## config.mk

```make
export PLATFORM = asap7
export DESIGN_NAME = gpi_debounce
export DESIGN_NICKNAME = d
export VERILOG_FILES = /design/src/rtl/gpi_debounce_pkg.sv /design/src/rtl/gpi_debounce_ch.sv /design/src/rtl/gpi_debounce.sv
export SDC_FILE = /design/constraint.sdc
export NUM_CORES = 1
export LEC_CHECK = 0
export BUFFER_PORTS_ARGS = -buffer_cell BUFx2_ASAP7_75t_R
export CORE_MARGIN = 0.75
export CORE_UTILIZATION = 55
export CORNER = BC
export DETAILED_ROUTE_END_ITERATION = 10
export PLACE_DENSITY = 0.78
export SYNTH_ARGS = -nofsm -noshare
export SYNTH_HDL_FRONTEND = slang
export SYNTH_SLANG_ARGS = --single-unit
```

## constraint.sdc

```tcl
# times in ps, capacitances in fF
create_clock -name clk_sys_i -period 200 [get_ports clk_sys_i]
set_input_delay 10 -clock clk_sys_i [delete_from_list [all_inputs] [get_ports clk_sys_i]]
set_output_delay 10 -clock clk_sys_i [all_outputs]
set_load 2 [all_outputs]
```

## src/rtl/gpi_debounce_pkg.sv

```systemverilog
// Shared defaults and helpers for the gpi_debounce input front end.
// The optional per-channel glitch counter is enabled by defining GPI_DEBOUNCE_GLITCH_CNT_EN.
package gpi_debounce_pkg;

    localparam int unsigned DEBOUNCE_CYCLES_DEF = 50000;
    localparam int unsigned SYNC_STAGES_DEF     = 2;
    localparam int unsigned GLITCH_CNT_W        = 8;

    typedef logic [GLITCH_CNT_W-1:0] glitch_cnt_t;

    // Clear is applied first, so a clear coinciding with an abort yields 1; saturates at all-ones.
    function automatic glitch_cnt_t glitch_cnt_next(glitch_cnt_t cur, logic clr, logic inc);
        glitch_cnt_t base;
        base = clr ? '0 : cur;
        if (inc && (base != '1)) begin
            base = base + 1'b1;
        end
        return base;
    endfunction

endpackage

```

## src/rtl/gpi_debounce_ch.sv

```systemverilog
// Single channel: synchroniser, debounce counter, accepted level and registered edge pulses.
// With GPI_DEBOUNCE_GLITCH_CNT_EN defined, also counts aborted debounce attempts.
module gpi_debounce_ch
    import gpi_debounce_pkg::*;
#(
    parameter int unsigned SyncStages     = SYNC_STAGES_DEF,
    parameter int unsigned DebounceCycles = DEBOUNCE_CYCLES_DEF,
    parameter int unsigned CntWidth       = 16,
    parameter logic        ResetLevel     = 1'b0
) (
    input  logic                    clk_sys_i,
    input  logic                    rst_sys_ni,
    input  logic                    raw_i,
`ifdef GPI_DEBOUNCE_GLITCH_CNT_EN
    input  logic                    glitch_clr_i,
    output logic [GLITCH_CNT_W-1:0] glitch_cnt_o,
`endif
    output logic                    level_o,
    output logic                    rise_o,
    output logic                    fall_o
);

    localparam logic [CntWidth-1:0] CntLast = CntWidth'(DebounceCycles - 1);

    logic [SyncStages-1:0] sync_q, sync_d;
    logic [CntWidth-1:0]   cnt_q, cnt_d;
    logic                  level_q, level_d;
    logic                  rise_q, rise_d;
    logic                  fall_q, fall_d;
    logic                  sync_s;

    assign sync_s = sync_q[SyncStages-1];

    always_comb begin
        sync_d  = {sync_q[SyncStages-2:0], raw_i};
        cnt_d   = cnt_q;
        level_d = level_q;
        rise_d  = 1'b0;
        fall_d  = 1'b0;
        if (sync_s == level_q) begin
            cnt_d = '0;
        end else if (cnt_q == CntLast) begin
            cnt_d   = '0;
            level_d = sync_s;
            rise_d  = sync_s;
            fall_d  = ~sync_s;
        end else begin
            cnt_d = cnt_q + 1'b1;
        end
    end

    always_ff @(posedge clk_sys_i or negedge rst_sys_ni) begin
        if (!rst_sys_ni) begin
            sync_q  <= {SyncStages{ResetLevel}};
            cnt_q   <= '0;
            level_q <= ResetLevel;
            rise_q  <= 1'b0;
            fall_q  <= 1'b0;
        end else begin
            sync_q  <= sync_d;
            cnt_q   <= cnt_d;
            level_q <= level_d;
            rise_q  <= rise_d;
            fall_q  <= fall_d;
        end
    end

    assign level_o = level_q;
    assign rise_o  = rise_q;
    assign fall_o  = fall_q;

`ifdef GPI_DEBOUNCE_GLITCH_CNT_EN
    glitch_cnt_t glitch_q, glitch_d;
    logic        glitch_inc;

    // An attempt in progress that sees the input fall back to the accepted level.
    assign glitch_inc = (sync_s == level_q) && (cnt_q != '0);

    always_comb begin
        glitch_d = glitch_cnt_next(glitch_q, glitch_clr_i, glitch_inc);
    end

    always_ff @(posedge clk_sys_i or negedge rst_sys_ni) begin
        if (!rst_sys_ni) begin
            glitch_q <= '0;
        end else begin
            glitch_q <= glitch_d;
        end
    end

    assign glitch_cnt_o = glitch_q;
`endif

endmodule

```

## src/rtl/gpi_debounce.sv

```systemverilog
// Multi-channel debounced GPI front end with sticky event flags and an aggregated interrupt.
// Optional glitch counters are enabled by defining GPI_DEBOUNCE_GLITCH_CNT_EN.
module gpi_debounce
    import gpi_debounce_pkg::*;
#(
    parameter int unsigned      NumCh          = 8,
    parameter int unsigned      SyncStages     = SYNC_STAGES_DEF,
    parameter int unsigned      DebounceCycles = DEBOUNCE_CYCLES_DEF,
    parameter int unsigned      CntWidth       = 16,
    parameter logic [NumCh-1:0] ResetLevel     = '0
) (
    input  logic                          clk_sys_i,
    input  logic                          rst_sys_ni,
    input  logic [NumCh-1:0]              raw_i,
    output logic [NumCh-1:0]              level_o,
    output logic [NumCh-1:0]              rise_o,
    output logic [NumCh-1:0]              fall_o,
    input  logic [NumCh-1:0]              rise_en_i,
    input  logic [NumCh-1:0]              fall_en_i,
    output logic [NumCh-1:0]              pending_o,
    input  logic [NumCh-1:0]              pending_clr_i,
`ifdef GPI_DEBOUNCE_GLITCH_CNT_EN
    output logic [NumCh*GLITCH_CNT_W-1:0] glitch_cnt_o,
`endif
    output logic                          irq_o
);

    logic [NumCh-1:0] pending_q, pending_d;
    logic [NumCh-1:0] pending_set;

    for (genvar g = 0; g < NumCh; g++) begin : g_ch
        gpi_debounce_ch #(
            .SyncStages    (SyncStages),
            .DebounceCycles(DebounceCycles),
            .CntWidth      (CntWidth),
            .ResetLevel    (ResetLevel[g])
        ) u_ch (
            .clk_sys_i   (clk_sys_i),
            .rst_sys_ni  (rst_sys_ni),
            .raw_i       (raw_i[g]),
`ifdef GPI_DEBOUNCE_GLITCH_CNT_EN
            .glitch_clr_i(pending_clr_i[g]),
            .glitch_cnt_o(glitch_cnt_o[g*GLITCH_CNT_W +: GLITCH_CNT_W]),
`endif
            .level_o     (level_o[g]),
            .rise_o      (rise_o[g]),
            .fall_o      (fall_o[g])
        );
    end

    // Set is OR-ed after the clear so a coincident event is never lost.
    always_comb begin
        pending_set = (rise_o & rise_en_i) | (fall_o & fall_en_i);
        pending_d   = (pending_q & ~pending_clr_i) | pending_set;
    end

    always_ff @(posedge clk_sys_i or negedge rst_sys_ni) begin
        if (!rst_sys_ni) begin
            pending_q <= '0;
        end else begin
            pending_q <= pending_d;
        end
    end

    assign pending_o = pending_q;
    assign irq_o     = |pending_q;

endmodule
```

==> results of run 1 <==
[Yosys cell counts]
master	n	area share
NOR3x1	4	0.0052
OA211x2	9	0.0085
AOI21x1	6	0.0057
OR4x1	50	0.041
AND5x1	1	0.00094
DFFASRHQNx1	176	0.54
OR2x4	1	0.00094
OR2x2	20	0.014
OAI21x1	41	0.039
XOR2x2	26	0.034
AND3x1	98	0.069
XNOR2x2	4	0.0052
NOR2x1	6	0.0043
AO21x1	2	0.0014
OA222x2	8	0.011
BUFx3	1	0.00071
OR4x2	1	0.00094
NAND2x1	74	0.052
OR3x1	53	0.038
OR5x1	28	0.026
OR3x4	2	0.0021
AND2x2	30	0.021
TIEHIx1	1	0.00035
INVx1	90	0.032
BUFx2	45	0.027
AND4x1	1	0.00083
OA21x2	20	0.017
BUFx6f	1	0.0012
[where the power goes]
group	internal, mW	switching (mW)
combinational	0.0923	0.118
sequential	0.794	0.0159
clock	0.600	0.510
total	1.49	0.643
[what timing repair did]
item | CTS | global route
setup endpoints to repair | 1 | 1
gates resized for setup | 1 | 0
endpoints found under the hold margin | 60 | 0
hold buffers | 92 | 0
pin swaps | 2 | 1
[per-stage QoR]
step,setup WS [ps],setup TNS (ps),hold WS (ps)
2_1_floorplan,-0.6094,-0.6094,-6.904
4_1_cts,-8.167,-8.167,1.636
5_1_grt,-11.53,-11.53,1.949
3_5_place_dp,10.13,0,11.10
3_3_place_gp,12.92,0,11.04
6_report,-4.060,-4.060,4.364
[state kept, by name, indices dropped and copies added (netlist names)]
name	cells
g_ch.u_ch.level_o	8
g_ch.u_ch.sync_q	16
g_ch.u_ch.fall_o	8
g_ch.u_ch.cnt_q	128
pending_o	8
g_ch.u_ch.rise_o	8
[cell type report]
class                   instances  area, µm²  area share
tie cells                     176      7.698     0.05043
multi-input cells             485      49.27      0.3228
flip-flops and latches        176      66.72      0.4371
inverters                      90      3.937     0.02579
clock inverters                10     0.9185    0.006018
clock buffers                  21      4.082     0.02675
repair buffers                216      16.81      0.1101
well taps                     110      3.208     0.02101
[worst register-to-register path: stages (launching register included)]
cell,delay [ps]
DFFASRHQNx1,43
BUFx3,20
OR4x1,34
OR4x1,35
OA21x2,27
OA211x2,30
[cells by family after synthesis]
family | after synthesis | synth area share
and+or+nand+nor | 369 | 0.2778
DFF | 176 | 0.5403
buffers and inverters | 137 | 0.06034
AOI/OAI and AO/OA | 86 | 0.08218
xor gates and xnor gates | 30 | 0.03897
other | 1 | 0.0003542
[metal layers]
layer,global-route usage,routed length (µm),up-vias
M7,0,0,-
M6,0,0,0
M5,0.02315,51,0
M4,0.02215,153,62
M3,0.2156,1129,399
M2,0.2353,794,4770
M1,-,-,3286
[worst max-delay path by stage]
stage / end / cells past startpoint / from / slack [ps]
5_1_grt: irq_o / 4 / pending_o[2] / -12
4_1_cts: irq_o / 4 / pending_o[2] / -8
2_1_floorplan: g_ch[5].u_ch.cnt_q[14] / 5 / g_ch[5].u_ch.cnt_q[1] / -0.6
3_3_place_gp: g_ch[7].u_ch.cnt_q[9] / 5 / g_ch[7].u_ch.cnt_q[0] / 13
3_5_place_dp: g_ch[7].u_ch.cnt_q[9] / 5 / g_ch[7].u_ch.cnt_q[0] / 10
6_report: irq_o / 4 / pending_o[2] / -4
==> flow_metrics.env, run 1 <==
export IMPL_outcome="complete, but fails checks"
export IMPL_violations="negative setup slack"
export IMPL_drc=0
export IMPL_required_ps=190
export IMPL_wl_um=2128
export IMPL_grtUsageTotal=0.1013
export IMPL_power_mw=2.129
export IMPL_start_kind="register"
export IMPL_firstDrtPassIters=4
export IMPL_stdcell_count=1284
export IMPL_syn_area_per_cell_um2=0.1545
export IMPL_crit_family="simple AND/OR/NAND/NOR gates"
export IMPL_holdCritStartpoint="raw_i[6]"
export IMPL_worstRegToRegCells=5
export IMPL_floorplan_rows=55
export IMPL_postLayoutCoreUtil=0.6872
export IMPL_core_area_um2=222.1
export IMPL_routedWlPerCell_um=1.657
export IMPL_gr_total_overflow=0
export IMPL_cts_tree="built"
export IMPL_postCtsSetupBuffers=0
export IMPL_yosys_warnings=1
export IMPL_ys_seq_area_frac=0.5403
export IMPL_period_share=1.020
export IMPL_post_dp_cell_area_um2=140.9
export IMPL_diodes=0
export IMPL_grt_max_degree=45
export IMPL_htreeDepth=4
export IMPL_numClockSinks=176
export IMPL_final_cell_mix="DFFASRHQNx1 (176), TIEHIx1 (176), BUFx2 (157)"
export IMPL_skew_ps=4.219
export IMPL_route_vias_total=8517
export IMPL_rsz0062_at_grt="true"
export IMPL_synth_distinct_cells=28
export IMPL_grt_pass1_wl_um=3605
export IMPL_crit_fanout=3
export IMPL_cts_root_buffer="BUFx4"
export IMPL_path_class="reg -> out"
export IMPL_timing_rr_end="g_ch[7].u_ch.cnt_q[9]"
export IMPL_holdCritPathClass="in -> reg"
export IMPL_cts_buffers=17
export IMPL_drv_cap=0
export IMPL_synthesis_area_um2=123.5
export IMPL_p_leak_nw=73.38
export IMPL_drive_above_1_share=0.3135
export IMPL_fp_dieH_um=16.48
export IMPL_grt_pass1_vias=7979
export IMPL_timing_final_ws_setup_ps=-4.060
export IMPL_slew_headroom=0.5323
export IMPL_start_util=0.5559
export IMPL_fillCellCount=1134
export IMPL_dp_cells=1161
export IMPL_power_density_nw_per_um2=13950
export IMPL_synth_seq_cells=176
export IMPL_io_buffers=66
export IMPL_tightestPinTransition_ps=149.7
export IMPL_gp_congestion=0.5628
export IMPL_drtIter0Drc=277
export IMPL_min_to="g_ch[6].u_ch.sync_q[0]"
export IMPL_num_io_pins=67
export IMPL_drt_vias_per_instance=6.633
export IMPL_ir_worst_vdd_mv=7.443
export IMPL_setup_violations_final=1
export IMPL_postRouteAntennaNets=0
export IMPL_crit_path_max_incr_delay_ps=50
export IMPL_clk_pin_slew_worst_paths_ps=14
export IMPL_hold_depth=6
export IMPL_timing_rr_start="g_ch[7].u_ch.cnt_q[0]"
export IMPL_insertion_delay_ps=63
export IMPL_final_min_clock_period_ps=204.1
export IMPL_clock_fmax_mhz=4901
export IMPL_final_cell_area_um2=152.6
export IMPL_worstPathCellList="AND4x1 -> AND5x1 -> INVx1 -> BUFx3"
export IMPL_end_kind="primary output"
export IMPL_dpl_hpwl_um=1497
export IMPL_cpMaxStageDelayCell="DFFASRHQNx1"
export IMPL_path_buf_inv=2
export IMPL_areaGrowthSynthToFinish_pct=23.62
export IMPL_fp_dieW_um=16.48
export IMPL_hold_viol=0
export IMPL_dieArea_um2=271.7
export IMPL_drv_slew=0
export IMPL_nets=1196
export IMPL_worstPathArrival_ps=194
export IMPL_r2r_setup_slack_ps=5
export IMPL_cts_buffer_depth=2
export IMPL_synthCells=799
Power figures use the tool's default switching activity.
==> run 2: changes to the inputs <==
--- a/config.mk
+++ b/config.mk
@@ -10,7 +10,9 @@
 export CORE_UTILIZATION = 55
 export CORNER = BC
 export DETAILED_ROUTE_END_ITERATION = 10
+export GPL_ROUTABILITY_DRIVEN = 0
 export PLACE_DENSITY = 0.78
+export REMOVE_ABC_BUFFERS = 1
 export SYNTH_ARGS = -nofsm -noshare
 export SYNTH_HDL_FRONTEND = slang
 export SYNTH_SLANG_ARGS = --single-unit
==> flow_metrics.env, run 2 (same netlist as run 1, synthesis figures left out) <==
export IMPL_worstRegToRegCells=4
export IMPL_slew_headroom=0.6341
export IMPL_cts_root_buffer="BUFx4"
export IMPL_violations="negative setup slack"
export IMPL_fp_dieH_um=16.48
export IMPL_regMostFlops="g_ch.u_ch.cnt_q"
export IMPL_final_cell_mix="DFFASRHQNx1 (176), TIEHIx1 (176), BUFx2 (157)"
export IMPL_reg_top3="g_ch.u_ch.cnt_q x128, g_ch.u_ch.sync_q x16"
export IMPL_drt_vias_per_instance=6.675
export IMPL_diodes=0
export IMPL_worstPathCellList="AND4x1 -> AND5x1 -> INVx1 -> BUFx3"
export IMPL_clk_pin_slew_worst_paths_ps=14
export IMPL_drive_above_1_share=0.3135
export IMPL_ir_worst_vdd_mv=6.869
export IMPL_core_area_um2=222.1
export IMPL_drv_slew=0
export IMPL_areaGrowthSynthToFinish_pct=24.25
export IMPL_htreeDepth=4
export IMPL_final_min_clock_period_ps=200.4
export IMPL_post_dp_cell_area_um2=140.4
export IMPL_floorplan_rows=55
export IMPL_drtIter0Drc=294
export IMPL_wl_um=2138
export IMPL_postLayoutCoreUtil=0.6907
export IMPL_grt_pass1_vias=8077
export IMPL_drv_cap=0
export IMPL_fp_dieW_um=16.48
export IMPL_num_io_pins=67
export IMPL_cts_tree="built"
export IMPL_tightestPinTransition_ps=117.1
export IMPL_timing_final_ws_setup_ps=-0.3716
export IMPL_cts_buffers=17
export IMPL_timing_rr_start="g_ch[1].u_ch.cnt_q[0]"
export IMPL_cpMaxStageDelayCell="DFFASRHQNx1"
export IMPL_period_share=1.002
export IMPL_nets=1196
export IMPL_path_class="reg -> out"
export IMPL_crit_path_max_incr_delay_ps=47
export IMPL_stdcell_count=1284
export IMPL_power_density_nw_per_um2=14810
export IMPL_cp_startpoint="pending_o[0]"
export IMPL_cts_buffer_depth=2
export IMPL_grtUsageTotal=0.1014
export IMPL_largest_reg_flops=128
export IMPL_grt_pass1_wl_um=3604
export IMPL_p_leak_nw=74.27
export IMPL_rsz0062_at_grt="true"
export IMPL_grt_max_degree=36
export IMPL_crit_fanout=2
export IMPL_dpl_hpwl_um=1461
export IMPL_start_util=0.5559
export IMPL_clock_fmax_mhz=4991
export IMPL_worstPathArrival_ps=190
export IMPL_io_buffers=66
export IMPL_holdCritPathClass="in -> async"
export IMPL_numClockSinks=176
export IMPL_power_mw=2.272
export IMPL_route_vias_total=8571
export IMPL_end_kind="primary output"
export IMPL_outcome="complete, but fails checks"
export IMPL_postRouteAntennaNets=0
export IMPL_multi_input_area_um2=49.27
export IMPL_gr_total_overflow=0
export IMPL_routedWlPerCell_um=1.665
export IMPL_required_ps=190
export IMPL_dieArea_um2=271.7
export IMPL_hold_viol=0
export IMPL_skew_ps=4.801
export IMPL_firstDrtPassIters=4
export IMPL_setup_violations_final=1
export IMPL_seq_area_um2=66.72
export IMPL_dp_cells=1155
export IMPL_final_cell_area_um2=153.4
export IMPL_fillCellCount=1117
export IMPL_drc=0
export IMPL_insertion_delay_ps=63
export IMPL_start_kind="register"
## run 2: changes by cell type in the layout (fill, tap and decap cells not counted), sizes merged
cell	delta
BUF	+6
INV	-6
## run 2: timing repair
item | in CTS | in global routing
gates resized for setup | 1 | 0
hold buffers | 92 | 0
hold endpoints to repair | 51 | 0
setup buffers | 4 | 2
pin swaps | 1 | 1
cloned | 0 | 0
setup endpoints to repair | 1 | 2
## run 2: per-stage QoR
| step | hold WS (ps) | TNS [ps] | setup WS [ps] |
|---|---|---|---|
| 5_1_grt | 2.657 | -5.491 | -5.491 |
| 3_5_place_dp | 11.11 | 0 | 6.723 |
| 3_3_place_gp | 11.03 | 0 | 9.103 |
| 2_1_floorplan | -6.904 | -8.682 | -6.463 |
| 4_1_cts | 1.695 | -0.9663 | -0.9663 |
| 6_report | 0.9357 | -0.3716 | -0.3716 |
## run 2: metal layers
metal / GRT usage / vias to the layer above / routed length (µm)
M2: 0.2316 / 4829 / 766
M7: 0 / - / 0
M3: 0.2185 / 398 / 1161
M6: 0 / 0 / 0
M5: 0.02131 / 0 / 51
M4: 0.02451 / 58 / 159
M1: - / 3286 / -
## run 2: layout make-up
type / count / area share
inverters: 90 / 0.02566
clock buffers: 27 / 0.03535
clock inverters: 4 / 0.002471
multi-input cells: 485 / 0.3211
repair buffers: 216 / 0.1095
flip-flops and latches: 176 / 0.4349
well taps: 110 / 0.02091
tie cells: 176 / 0.05018
## run 2: critical path, delay by kind of cell, from the launching register on
family                 cells  cell delay, ps
and+or+nand+nor            2              59
DFF                        1              47
buffers and inverters      2              20
## run 2: worst paths after layout
check	endpoint	slack (ps)
max in group asynchronous	g_ch[1].u_ch.cnt_q[7]	147
max reg2reg	g_ch[1].u_ch.cnt_q[14]	3
max	irq_o	-0.4
min in group clk_sys_i	g_ch[7].u_ch.sync_q[0]	4
min reg2reg	g_ch[2].u_ch.sync_q[1]	29
min	g_ch[3].u_ch.cnt_q[3]	0.9
## run 2: power breakdown
part | switching, mW | leakage (nW) | internal [mW] | total, mW
clock network | 0.483 | 5.45 | 0.769 | 1.25
logic | 0.117 | 50.8 | 0.0917 | 0.209
registers | 0.0168 | 18.0 | 0.794 | 0.811
total | 0.617 | 74.3 | 1.65 | 2.27
==> run 3: changes to the inputs <==
--- a/config.mk
+++ b/config.mk
@@ -7,11 +7,11 @@
 export LEC_CHECK = 0
 export BUFFER_PORTS_ARGS = -buffer_cell BUFx2_ASAP7_75t_R
 export CORE_MARGIN = 0.75
-export CORE_UTILIZATION = 55
+export CORE_UTILIZATION = 59
 export CORNER = BC
 export DETAILED_ROUTE_END_ITERATION = 10
 export GPL_ROUTABILITY_DRIVEN = 0
-export PLACE_DENSITY = 0.78
+export PLACE_DENSITY = 0.8
 export REMOVE_ABC_BUFFERS = 1
 export SYNTH_ARGS = -nofsm -noshare
 export SYNTH_HDL_FRONTEND = slang
==> constraint.sdc (replaced) <==
# times in ps, capacitances in fF
create_clock -name clk_sys_i -period 233 [get_ports clk_sys_i]
set_input_delay 11.65 -clock clk_sys_i [delete_from_list [all_inputs] [get_ports clk_sys_i]]
set_output_delay 11.65 -clock clk_sys_i [all_outputs]
set_load 2 [all_outputs]
==> flow_metrics.env, run 3 (same netlist as run 1, synthesis figures left out) <==
export IMPL_power_frac_comb=0.086
export IMPL_switchingPower_uw=565.3
export IMPL_r2r_setup_slack_ps=25
export IMPL_skew_ps=4.634
export IMPL_pwr_share_seq=0.386
export IMPL_crit_path_max_incr_delay_ps=51
export IMPL_hold_buffers=94
export IMPL_slew_headroom=0.5178
export IMPL_timing_rr_end="g_ch[7].u_ch.cnt_q[14]"
export IMPL_hold_viol=0
export IMPL_core_area_um2=206.3
export IMPL_rsz0062_at_grt="false"
export IMPL_tightestPinTransition_ps=154.3
export IMPL_whs_ps=5.370
export IMPL_dp_cells=1108
export IMPL_cts_root_buffer="BUFx4"
export IMPL_wl_m2_um=728
export IMPL_drtIter0Drc=192
export IMPL_firstDrtPassIters=4
export IMPL_period_share=0.9004
export IMPL_drt_vias_per_instance=6.793
export IMPL_io_buffers=66
export IMPL_dieArea_um2=254.9
export IMPL_routedWlPerCell_um=1.643
export IMPL_numClockSinks=176
export IMPL_htreeDepth=4
export IMPL_nets=1149
export IMPL_p_leak_nw=66.92
export IMPL_worstPathCellList="AND4x1 -> AND5x1 -> INVx1 -> BUFx2"
export IMPL_min_to="g_ch[3].u_ch.sync_q[0]"
export IMPL_grtUsageTotal=0.09965
export IMPL_cts_repair_resized=0
export IMPL_holdCritStartpoint="raw_i[3]"
export IMPL_clock_fmax_mhz=4766
export IMPL_path_class="reg -> out"
export IMPL_postCtsSetupBuffers=0
export IMPL_cpMaxStageDelayCell="DFFASRHQNx1"
export IMPL_dpl_hpwl_um=1366
export IMPL_areaGrowthSynthToFinish_pct=20.58
export IMPL_p_int_mw=1.258
export IMPL_switching_share=0.3101
export IMPL_grt_pass1_wl_um=3445
export IMPL_diodes=0
export IMPL_fp_dieW_um=15.97
export IMPL_drive_above_1_share=0.2855
export IMPL_drv_slew=0
export IMPL_reg_top3="g_ch.u_ch.cnt_q x128, g_ch.u_ch.sync_q x16"
export IMPL_setup_violations_final=0
export IMPL_regMostFlops="g_ch.u_ch.cnt_q"
export IMPL_largest_reg_flops=128
export IMPL_cts_tree="built"
export IMPL_required_ps=221
export IMPL_worstRegToRegCells=4
export IMPL_end_kind="primary output"
export IMPL_start_kind="register"
export IMPL_cts_buffers=17
export IMPL_drv_cap=0
export IMPL_num_io_pins=67
export IMPL_floorplan_rows=53
export IMPL_clk_pin_slew_worst_paths_ps=15
export IMPL_insertion_delay_ps=63
export IMPL_setup_tns_ps=0
export IMPL_grt_pass1_vias=7635
export IMPL_postRouteAntennaNets=0
export IMPL_power_density_nw_per_um2=12240
export IMPL_grt_max_degree=72
export IMPL_gr_total_overflow=0
export IMPL_drc=0
export IMPL_stdcell_count=1234
export IMPL_final_min_clock_period_ps=209.8
export IMPL_wl_um=2027
export IMPL_m4WireLength_um=157
export IMPL_fp_dieH_um=15.97
export IMPL_route_vias_total=8382
export IMPL_final_cell_mix="DFFASRHQNx1 (176), TIEHIx1 (176), BUFx2 (159)"
export IMPL_dr_wl_m3_um=1083
export IMPL_hold_depth=6
export IMPL_clkPwrFrac=0.528
export IMPL_final_cell_area_um2=148.9
export IMPL_crit_fanout=3
export IMPL_cts_buffer_depth=2
export IMPL_holdCritPathClass="in -> reg"
export IMPL_worstPathArrival_ps=198
export IMPL_post_dp_cell_area_um2=136.5
export IMPL_timing_rr_start="g_ch[7].u_ch.cnt_q[1]"
export IMPL_outcome="finished clean"
export IMPL_power_mw=1.823
export IMPL_start_util=0.5985
export IMPL_ir_worst_vdd_mv=7.271
[run 3: worst max path at each step]
stage / start / slack (ps) / cells past startpoint / endpoint
2_1_floorplan: g_ch[5].u_ch.cnt_q[0] / 27 / 4 / g_ch[5].u_ch.cnt_q[14]
4_1_cts: pending_o[2] / 20 / 4 / irq_o
6_report: pending_o[2] / 23 / 4 / irq_o
5_1_grt: pending_o[2] / 15 / 4 / irq_o
3_5_place_dp: g_ch[7].u_ch.cnt_q[1] / 29 / 4 / g_ch[7].u_ch.cnt_q[14]
3_3_place_gp: g_ch[7].u_ch.cnt_q[1] / 30 / 4 / g_ch[7].u_ch.cnt_q[14]
[run 3: final cells by class]
type / instances / area (µm²)
clock inverters: 12 / 1.589
repair buffers: 169 / 12.64
multi-input cells: 485 / 49.27
tie cells: 176 / 7.698
well taps: 106 / 3.091
flip-flops and latches: 176 / 66.72
fillers: 1038 / 57.43
clock buffers: 20 / 3.951
inverters: 90 / 3.937
[run 3: power groups by stage]
stage	logic, mW	registers (mW)	clock network [mW]
finish	0.157	0.703	0.963
global route	0.167	0.704	1.01
CTS	0.155	0.703	0.977
detailed placement	0.129	0.720	0
global placement	0.128	0.719	0
floorplan	0.0820	0.719	0
[run 3: critical path, delay by kind of cell, from the launching register on]
family | cells | cell delay, ps
buffers and inverters | 2 | 22
and+or+nand+nor | 2 | 61
DFF | 1 | 51
[run 3: metal layers]
layer  track usage  part of all wire  up-vias
M1               -                 -     3193
M2          0.2291              0.36     4662
M3          0.2085              0.53      452
M4         0.02398             0.077       75
M5         0.02795             0.029        0
M6               0                 0        0
M7               0                 0        -
[run 3: metrics by stage]
stage                 util  setup slack [ps]
floorplan                -             26.54
global placement    0.6616             30.05
detailed placement  0.6616             28.64
CTS                 0.7216             19.65
global route        0.7216             14.58
finish              0.7216             23.20
